$ cat config.mk
export PLATFORM = asap7
export DESIGN_NAME = load_store_unit_flat
export DESIGN_NICKNAME = d
export VERILOG_FILES = /design/src/rtl/load_store_unit_if.sv /design/src/rtl/load_store_unit.sv /design/src/flat_wrapper.sv
export SDC_FILE = /design/constraint.sdc
export NUM_CORES = 1
export LEC_CHECK = 0
export ABC_AREA = 1
export BUFFER_PORTS_ARGS = -buffer_cell BUFx2_ASAP7_75t_R
export CORE_ASPECT_RATIO = 0.6
export CORE_MARGIN = 1
export CORE_UTILIZATION = 23
export CORNER = TC
export CTS_CLUSTER_SIZE = 10
export DETAILED_ROUTE_END_ITERATION = 10
export PLACE_DENSITY_LB_ADDON = 0.05
export SYNTH_ARGS = -nofsm -noshare
export SYNTH_HDL_FRONTEND = slang
export SYNTH_SLANG_ARGS = --single-unit
$ cat constraint.sdc
# times in ps, capacitances in fF
create_clock -name clock -period 375 [get_ports clock]
set_input_delay 18.75 -clock clock [delete_from_list [all_inputs] [get_ports clock]]
set_output_delay 18.75 -clock clock [all_outputs]
set_load 1 [all_outputs]
$ cat src/rtl/load_store_unit_if.sv
// CPU-side request/response and data_memory-side signals of the load/store unit.
// master: the environment (CPU datapath plus data_memory); slave: the load/store unit.
interface load_store_unit_if;
    logic        cpu_valid;
    logic        cpu_ready;
    logic [31:0] cpu_address;
    logic [31:0] cpu_wdata;
    logic        cpu_write;
    logic [1:0]  cpu_mode;
    logic        cpu_unsigned;
    logic        cpu_done;
    logic [31:0] cpu_rdata;
    logic        cpu_misaligned;
    logic [31:0] mem_address;
    logic [1:0]  mem_mode;
    logic        mem_unsigned;
    logic        mem_wren;
    logic [31:0] mem_data;
    logic [31:0] mem_q;

    modport master (
        output cpu_valid, cpu_address, cpu_wdata, cpu_write, cpu_mode, cpu_unsigned, mem_q,
        input  cpu_ready, cpu_done, cpu_rdata, cpu_misaligned,
        input  mem_address, mem_mode, mem_unsigned, mem_wren, mem_data
    );

    modport slave (
        input  cpu_valid, cpu_address, cpu_wdata, cpu_write, cpu_mode, cpu_unsigned, mem_q,
        output cpu_ready, cpu_done, cpu_rdata, cpu_misaligned,
        output mem_address, mem_mode, mem_unsigned, mem_wren, mem_data
    );
endinterface

$ cat src/rtl/load_store_unit.sv
// Load/store unit: one request at a time towards data_memory. Misaligned half/word
// accesses are split into sequential unsigned byte accesses and reassembled.
module load_store_unit #(
    parameter int unsigned READ_LATENCY = 1  // must be >= 1
) (
    input logic              clock,
    input logic              reset,  // asynchronous, active-low
    load_store_unit_if.slave bus
);
    localparam logic [1:0] MemByte = 2'd0;
    localparam logic [1:0] MemHalf = 2'd1;
    localparam logic [1:0] MemWord = 2'd2;

    typedef enum logic [1:0] {StIdle, StIssue, StWait, StDone} state_e;

    state_e      state_q, state_d;
    logic [31:0] addr_q, wdata_q;
    logic        write_q, unsigned_q, split_q;
    logic [1:0]  mode_q;
    logic [1:0]  last_idx_q;  // N-1
    logic [1:0]  idx_q, idx_d;
    logic [7:0]  wait_q, wait_d;
    logic [31:0] asm_q, asm_d;
    logic [31:0] rdata_q, rdata_d;
    logic [31:0] maddr_q, mdata_q;
    logic [1:0]  mmode_q;
    logic        muns_q;

    logic        accept, req_split, last_access;
    logic [31:0] acc_addr, acc_data, asm_next, load_result;
    logic [1:0]  acc_mode;
    logic        acc_uns;

    assign accept    = (state_q == StIdle) && bus.cpu_valid;
    assign req_split = ((bus.cpu_mode == MemHalf) && (bus.cpu_address[1:0] == 2'd3)) ||
                       ((bus.cpu_mode == MemWord) && (bus.cpu_address[1:0] != 2'd0));

    // Parameters of access idx_q for the latched request.
    assign acc_addr    = split_q ? addr_q + {30'd0, idx_q} : addr_q;
    assign acc_mode    = split_q ? MemByte : mode_q;
    assign acc_uns     = split_q ? 1'b1 : unsigned_q;
    assign acc_data    = split_q ? {24'd0, wdata_q[{idx_q, 3'b000} +: 8]} : wdata_q;
    assign last_access = (idx_q == last_idx_q);

    assign asm_next = asm_q | ({24'd0, bus.mem_q[7:0]} << {idx_q, 3'b000});

    // Final load value: aligned loads are already extended by the memory.
    always_comb begin
        load_result = bus.mem_q;
        if (split_q) begin
            if (mode_q == MemHalf) begin
                load_result = {unsigned_q ? 16'h0000 : {16{asm_next[15]}}, asm_next[15:0]};
            end else begin
                load_result = asm_next;
            end
        end
    end

    // State and progress registers.
    always_ff @(posedge clock or negedge reset) begin
        if (!reset) begin
            state_q <= StIdle;
            idx_q   <= 2'd0;
            wait_q  <= 8'd0;
            asm_q   <= 32'd0;
            rdata_q <= 32'd0;
        end else begin
            state_q <= state_d;
            idx_q   <= idx_d;
            wait_q  <= wait_d;
            asm_q   <= asm_d;
            rdata_q <= rdata_d;
        end
    end

    // Next-state: issue each access, wait out the read latency, then pulse done.
    always_comb begin
        state_d = state_q;
        idx_d   = idx_q;
        wait_d  = wait_q;
        asm_d   = asm_q;
        rdata_d = rdata_q;
        unique case (state_q)
            StIdle: begin
                if (accept) begin
                    state_d = StIssue;
                    idx_d   = 2'd0;
                    asm_d   = 32'd0;
                end
            end
            StIssue: begin
                wait_d = 8'd0;
                if (!write_q) begin
                    state_d = StWait;
                end else if (last_access) begin
                    state_d = StDone;
                end else begin
                    idx_d = idx_q + 2'd1;
                end
            end
            StWait: begin
                if (wait_q == 8'(READ_LATENCY - 1)) begin
                    asm_d = asm_next;
                    if (last_access) begin
                        rdata_d = load_result;
                        state_d = StDone;
                    end else begin
                        idx_d   = idx_q + 2'd1;
                        state_d = StIssue;
                    end
                end else begin
                    wait_d = wait_q + 8'd1;
                end
            end
            StDone:  state_d = StIdle;
            default: state_d = StIdle;
        endcase
    end

    // Latch the request on accept; cpu_misaligned follows split_q until the next accept.
    always_ff @(posedge clock or negedge reset) begin
        if (!reset) begin
            addr_q     <= 32'd0;
            wdata_q    <= 32'd0;
            write_q    <= 1'b0;
            mode_q     <= MemByte;
            unsigned_q <= 1'b0;
            split_q    <= 1'b0;
            last_idx_q <= 2'd0;
        end else if (accept) begin
            addr_q     <= bus.cpu_address;
            wdata_q    <= bus.cpu_wdata;
            write_q    <= bus.cpu_write;
            mode_q     <= bus.cpu_mode;
            unsigned_q <= bus.cpu_unsigned;
            split_q    <= req_split;
            last_idx_q <= !req_split ? 2'd0 : (bus.cpu_mode == MemHalf) ? 2'd1 : 2'd3;
        end
    end

    // Hold the last issued memory controls: data_memory applies mode/unsigned at its output.
    always_ff @(posedge clock or negedge reset) begin
        if (!reset) begin
            maddr_q <= 32'd0;
            mmode_q <= MemByte;
            muns_q  <= 1'b0;
            mdata_q <= 32'd0;
        end else if (state_q == StIssue) begin
            maddr_q <= acc_addr;
            mmode_q <= acc_mode;
            muns_q  <= acc_uns;
            mdata_q <= acc_data;
        end
    end

    assign bus.mem_address    = (state_q == StIssue) ? acc_addr : maddr_q;
    assign bus.mem_mode       = (state_q == StIssue) ? acc_mode : mmode_q;
    assign bus.mem_unsigned   = (state_q == StIssue) ? acc_uns  : muns_q;
    assign bus.mem_data       = (state_q == StIssue) ? acc_data : mdata_q;
    assign bus.mem_wren       = (state_q == StIssue) && write_q;
    assign bus.cpu_ready      = (state_q == StIdle);
    assign bus.cpu_done       = (state_q == StDone);
    assign bus.cpu_rdata      = rdata_q;
    assign bus.cpu_misaligned = split_q;
endmodule

$ cat src/flat_wrapper.sv
// flat-port wrapper written by rule: the top's interface ports become plain ports
module load_store_unit_flat 
#(
    parameter int unsigned READ_LATENCY = 1                 
)
  (clock, reset, bus_cpu_valid, bus_cpu_address, bus_cpu_wdata, bus_cpu_write, bus_cpu_mode, bus_cpu_unsigned, bus_mem_q, bus_cpu_ready, bus_cpu_done, bus_cpu_rdata, bus_cpu_misaligned, bus_mem_address, bus_mem_mode, bus_mem_unsigned, bus_mem_wren, bus_mem_data);
  load_store_unit_if bus_i ();
  input logic clock;
  input logic reset;
  input wire logic [$bits(bus_i.cpu_valid)-1:0] bus_cpu_valid;
  input wire logic [$bits(bus_i.cpu_address)-1:0] bus_cpu_address;
  input wire logic [$bits(bus_i.cpu_wdata)-1:0] bus_cpu_wdata;
  input wire logic [$bits(bus_i.cpu_write)-1:0] bus_cpu_write;
  input wire logic [$bits(bus_i.cpu_mode)-1:0] bus_cpu_mode;
  input wire logic [$bits(bus_i.cpu_unsigned)-1:0] bus_cpu_unsigned;
  input wire logic [$bits(bus_i.mem_q)-1:0] bus_mem_q;
  output wire logic [$bits(bus_i.cpu_ready)-1:0] bus_cpu_ready;
  output wire logic [$bits(bus_i.cpu_done)-1:0] bus_cpu_done;
  output wire logic [$bits(bus_i.cpu_rdata)-1:0] bus_cpu_rdata;
  output wire logic [$bits(bus_i.cpu_misaligned)-1:0] bus_cpu_misaligned;
  output wire logic [$bits(bus_i.mem_address)-1:0] bus_mem_address;
  output wire logic [$bits(bus_i.mem_mode)-1:0] bus_mem_mode;
  output wire logic [$bits(bus_i.mem_unsigned)-1:0] bus_mem_unsigned;
  output wire logic [$bits(bus_i.mem_wren)-1:0] bus_mem_wren;
  output wire logic [$bits(bus_i.mem_data)-1:0] bus_mem_data;
  assign bus_i.cpu_valid = bus_cpu_valid;
  assign bus_i.cpu_address = bus_cpu_address;
  assign bus_i.cpu_wdata = bus_cpu_wdata;
  assign bus_i.cpu_write = bus_cpu_write;
  assign bus_i.cpu_mode = bus_cpu_mode;
  assign bus_i.cpu_unsigned = bus_cpu_unsigned;
  assign bus_i.mem_q = bus_mem_q;
  assign bus_cpu_ready = bus_i.cpu_ready;
  assign bus_cpu_done = bus_i.cpu_done;
  assign bus_cpu_rdata = bus_i.cpu_rdata;
  assign bus_cpu_misaligned = bus_i.cpu_misaligned;
  assign bus_mem_address = bus_i.mem_address;
  assign bus_mem_mode = bus_i.mem_mode;
  assign bus_mem_unsigned = bus_i.mem_unsigned;
  assign bus_mem_wren = bus_i.mem_wren;
  assign bus_mem_data = bus_i.mem_data;
  load_store_unit #(.READ_LATENCY(READ_LATENCY)) u_core (.clock(clock), .reset(reset), .bus(bus_i));
endmodule
==> results.toml, run 1 <==
[grt]
grt_usage = 0.0747
grt_pass1_vias = 13100
grt-ovfl-total = 0
grt_pass1_wl_um = 7780
use_m4 = 0.0193
grt_max_degree = 139
gr-max-usage-layer = "M2"
gr-usage-m2 = 0.202
use_m3 = 0.131

[drt]
via_count = 13900
wl_um = 5440
first_iter_violations = 186
drc = 0
antenna_left = 0
via_per_inst = 6.46
dr.pass1.iters = 4
detail_route.wl_per_cell_um = 2.53

[logic_synthesis]
syn_area_um2 = 169
synth_ff_type = "DFFASRHQNx1"
yosysSeqAreaShare = 0.479
async_flop_share = 1.00
ys_ff_latch = 213
synth_adder_area_share = 0.00121
yosysMostFrequentCell = "DFFASRHQNx1"
yosysWarnings = 1
synth_comb_area_leader = "simple AND/OR/NAND/NOR gates"
synth_compound_area_frac = 0.218
syn_area_per_cell_um2 = 0.146
synth_top_area_share = 0.479
synth_cell_types = 31
synthXorXnorAreaFrac = 0.0266
synth_cells = 1152
yosys-top-cells-area = "DFFASRHQNx1 (48%), NOR2x1 (11%), AO21x1 (8.5%)"
synth_area_leader_cell = "DFFASRHQNx1"
yosys-top-cells-count = "DFFASRHQNx1 (213), NOR2x1 (203), AO21x1 (163)"
synthSimpleGateAreaFrac = 0.219

[finish]
fin_nets = 2060
final_util = 0.329
antenna_cells = 0
drive_gt1_frac = 0.432
area_delta_synth_final_pct = 41.5

[pwr]
p_leak_nw = 178
p_per_area_nw_per_um2 = 18000
power_mw = 4.30
ir_drop_v = 0.00473

[die]
die_w_um = 37.0
dieArea_um2 = 849
num_rows = 77
chipHeight_um = 23.0
io_pins = 206
core_um2 = 725
initial_utilization = 0.232

[sta]
worst_slack_ps = -63.9
rsz0062_at_grt = "true"
min_period_ps = 439
finalCritPeriodShare = 1.17
max-slew-margin-rel = 0.109
tightest_slew_ps = 285
whs_ps = 6.09
setup_viol = 30
finalHoldViolCount = 0
skew_ps = 10.2
fmax_ghz = 2.28
drv_slew = 0

[cts]
cts_tree = "built"
clockBufferDepth = 3
clock-sinks = 213
cts_buffers = 25
clock_latency_ps = 98
path_clk_slew_ps = 12
htreeDepth = 1
cts_root_buffer = "BUFx8"

[run]
maxCapViolCount = 0

[setup_path]
path_max_fanout = 2
critPathArrivalTime_ps = 420
worstSetupPathType = "flip-flop to output pin"
start_kind = "flip-flop"
cp_data_required_time_ps = 356
end_kind = "output pin"

[place]
gp_congestion = 0.533
port_buffers = 205
dpl.hpwl_um = 3600
dp_slack_ps = 11.0

[worst_hold_path]
hp-class = "input port to flip-flop"

[run_status]
outcome = "complete, but fails checks"
violations = "setup timing"
[flip-flops by register name, summed over array words and instances (netlist names)]
name	flops
u_core.bus.cpu_rdata	32
u_core.addr_q	32
u_core.mdata_q	32
u_core.mmode_q	2
u_core.state_q	2
u_core.asm_q	32
u_core.idx_q	2
u_core.wdata_q	32
u_core.unsigned_q	1
u_core.maddr_q	32
u_core.mode_q	2
u_core.write_q	1
u_core.muns_q	1
u_core.last_idx_q	2
u_core.wait_q	8
[cell usage in the layout (no fill, tap or decap), types with 2 or more instances in the layout]
cell type and n:
AND3x1 18, XOR2x2 16, INVx1 61, AND4x1 2, INVx4 2, OR2x2 2, AOI21x1 7, NAND3x2 4
OAI22x1 32, INVx2 5, DFFASRHQNx1 213, AND2x2 51, NAND2x1 59, OAI21x1 90, OR3x1 45, BUFx6f 17
BUFx12f 2, NOR2x2 6, AO21x2 28, NOR3x1 6, TIEHIx1 213, BUFx3 90, XNOR2x2 12, NAND2x2 9
NAND3x1 3, AO21x1 163, INVx8 3, NOR2x1 198, AND2x4 2, BUFx8 4, BUFx10 3, BUFx2 520
BUFx24 2, OA21x2 36, BUFx16f 25
[per-stage QoR]
step | std cells | TNS, ps | instance area, um2
2_1_floorplan | 1364 | 0 | 178
3_3_place_gp | 1722 | 0 | 197
3_5_place_dp | 1722 | 0 | 197
4_1_cts | 2125 | -1922 | 235
5_1_grt | 2149 | -2110 | 238
6_report | 2149 | -1389 | 238
[kinds of logic after synthesis]
logic type,after synthesis
AND/OR/NAND/NOR,407
AO/OA/AOI/OAI,356
flip-flops,213
buffers and inverters,146
XOR/XNOR,28
adder cells (fa/ha/maj),1
other,1
[power breakdown]
part | internal (mW) | leakage (nW) | total (mW) | switching (mW)
sequential | 1.02 | 35.1 | 1.26 | 0.234
clock | 0.430 | 12.3 | 0.721 | 0.290
combinational | 1.16 | 130 | 2.32 | 1.16
[per-layer routing]
layer,up-vias,wire (um)
M7,-,0
M3,526,2280
M5,0,180
M6,0,0
M4,172,305
M1,5165,-
M2,8029,2670
[what timing repair did]
item,4_1_cts,5_1_grt
gates cloned,2,5
hold buffers,355,1
setup buffers,19,19
setup endpoints to repair,67,67
gates resized for setup,51,52
hold endpoints to repair,285,1
pin swaps,19,25
[area by class of cell]
cell class / count / area (um2)
Fill cell: 3638 / 487
Clock inverter: 2 / 0.262
Sequential cell: 213 / 80.7
Inverter: 71 / 3.53
Tie cell: 213 / 9.32
Timing Repair Buffer: 640 / 51.6
Clock buffer: 25 / 7.58
Tap cell: 193 / 5.63
Multi-Input combinational cell: 792 / 79.8
[worst paths after layout]
path / start / to / slack (ps) / cells past startpoint
min in group asynchronous: reset / u_core.wait_q[1] / 7 / 6
worst max register to register: u_core.last_idx_q[0] / u_core.bus.cpu_rdata[31] / 12 / 10
max in group asynchronous: reset / u_core.wdata_q[19] / 249 / 6
worst min register to register: u_core.mdata_q[9] / u_core.mdata_q[9] / 54 / 1
worst min-delay path: bus_cpu_mode[0] / u_core.mode_q[0] / 6 / 5
worst max-delay path: u_core.idx_q[1] / bus_mem_address[29] / -64 / 11
[worst max-delay path, cell delays in order (launching register included)]
cell and delay, ps:
DFFASRHQNx1 62, INVx2 16, FAx1 36, NOR2x1 29, BUFx3 29, NAND3x2 16
NOR2x1 20, NAND2x1 22, NOR2x1 16, XOR2x2 35, OAI21x1 15, BUFx3 24
Power figures use the tool's default switching activity.
==> run 2: changes to the inputs <==
--- a/config.mk
+++ b/config.mk
@@ -13,6 +13,7 @@
 export CORNER = TC
 export CTS_CLUSTER_SIZE = 10
 export DETAILED_ROUTE_END_ITERATION = 10
+export GPL_TIMING_DRIVEN = 0
 export PLACE_DENSITY_LB_ADDON = 0.05
 export SYNTH_ARGS = -nofsm -noshare
 export SYNTH_HDL_FRONTEND = slang
==> results.toml, run 2 (same netlist as run 1, synthesis figures left out) <==
[run_status]
outcome = "complete, but fails checks"
violations = "setup timing"

[drt]
via_count = 14300
m4WireLength_um = 348
wl_um = 5720
drc = 0
antenna_left = 0
dr_wl_m3_um = 2380
detail_route.wl_per_cell_um = 2.61
first_iter_violations = 243
via_per_inst = 6.53
wl_m2_um = 2830
dr.pass1.iters = 4

[sta]
finalCritPeriodShare = 1.26
fmax_ghz = 2.11
setup_viol = 38
finalHoldViolCount = 0
drv_slew = 0
max-slew-margin-rel = 0.192
worst_slack_ps = -99.1
skew_ps = 9.44
tightest_slew_ps = 259
min_period_ps = 474
rsz0062_at_grt = "true"

[finish]
fin_nets = 2099
fin_cells = 2188
drive_gt1_frac = 0.443
final_util = 0.333
antenna_cells = 0
area_delta_synth_final_pct = 43.2
finalInstanceArea_um2 = 241
final_common_cell = "BUFx2"
mostFrequentLayoutCells = "BUFx2 (560), DFFASRHQNx1 (213), TIEHIx1 (213), NOR2x1 (196), AO21x1 (163)"

[grt]
grt_usage = 0.0797
grt_pass1_vias = 13300
grt-ovfl-total = 0
grt_pass1_wl_um = 8210
grt_max_degree = 75

[setup_path]
critPathArrivalTime_ps = 455
end_kind = "output pin"
start_kind = "flip-flop"
cp_data_required_time_ps = 356
path_max_fanout = 2
worstSetupPathType = "flip-flop to output pin"
crit_start = "u_core.idx_q[0]"
rrSetupSlack_ps = 6
rr_startpoint = "u_core.idx_q[0]"

[cts]
clock-sinks = 213
htreeDepth = 1
clockBufferDepth = 3
cts_root_buffer = "BUFx8"
cts_buffers = 25
cts_tree = "built"
path_clk_slew_ps = 12
clock_latency_ps = 96

[place]
gp_congestion = 0.549
dp_slack_ps = -81.9
detailed_place.area_um2 = 200
port_buffers = 205
dpl.hpwl_um = 4150
place_inst = 1765

[run]
maxCapViolCount = 0

[worst_hold_path]
hp-start = "bus_mem_q[0]"
hp-class = "input port to flip-flop"

[die]
io_pins = 206
num_rows = 77
initial_utilization = 0.232
core_um2 = 725
die_w_um = 37.0
chipHeight_um = 23.0
dieArea_um2 = 849

[pwr]
p_per_area_nw_per_um2 = 17900
ir_drop_v = 0.00506
p_leak_nw = 182
## run 2: critical path, stage by stage (launching register included)
cell and delay [ps]:
DFFASRHQNx1 63, BUFx6f 23, BUFx12f 16, NOR2x2 8, FAx1 31, BUFx3 27, NOR2x1 10, NAND2x1 22
NOR2x1 23, NAND2x1 23, BUFx3 26, NOR3x1 14, XOR2x2 36, OAI21x1 13, BUFx3 21
## run 2: through the flow
| stage | power (mW) | TNS, ps | hold WS (ps) |
|---|---|---|---|
| after detailed placement | 3.26 | -2425 | 42.0 |
| after floorplan | 2.66 | 0 | -2.41 |
| after CTS | 4.34 | -2775 | 0.531 |
| after global routing | 4.54 | -3421 | 1.25 |
| final | 4.33 | -2530 | 5.69 |
| after global placement | 3.27 | -18247 | 43.3 |
## run 2: routing by layer
metal,GRT usage,up-vias,share of wire
M7,0,-,0
M6,0,0,0
M5,0.0144,0,0.029
M4,0.0200,184,0.061
M3,0.139,617,0.42
M2,0.220,8236,0.49
M1,-,5244,-
## run 2: worst paths after layout
path	depth (start not counted)	endpoint
setup / recovery	14	bus_mem_address[30]
hold / removal	5	u_core.asm_q[0]
setup reg to reg	12	u_core.maddr_q[16]
hold reg to reg	1	u_core.mdata_q[16]
max in group asynchronous	6	u_core.mdata_q[14]
min in group asynchronous	6	u_core.asm_q[10]
## run 2: report_power, final
| part | switching [mW] | total (mW) | internal [mW] |
|---|---|---|---|
| registers | 0.234 | 1.26 | 1.02 |
| logic | 1.20 | 2.35 | 1.15 |
| clock network | 0.290 | 0.721 | 0.430 |
| total | 1.72 | 4.33 | 2.61 |
## run 2: cell type report
type                    count  area, um2
tie cells                 213       9.32
clock inverters             2      0.262
flip-flops and latches    213       80.7
plain buffers              74       7.70
multi-input cells         792       79.6
clock buffers              25       7.58
inverters                  71       3.60
fillers                  3715        484
well taps                 193       5.63
repair buffers            605       47.0
## run 2: repair_timing
action | 4_1_cts | 5_1_grt
pin swaps | 26 | 29
endpoints found under the setup margin | 95 | 82
endpoints found under the hold margin | 226 | 0
setup buffers | 30 | 17
hold buffers | 351 | 0
cloned | 2 | 0
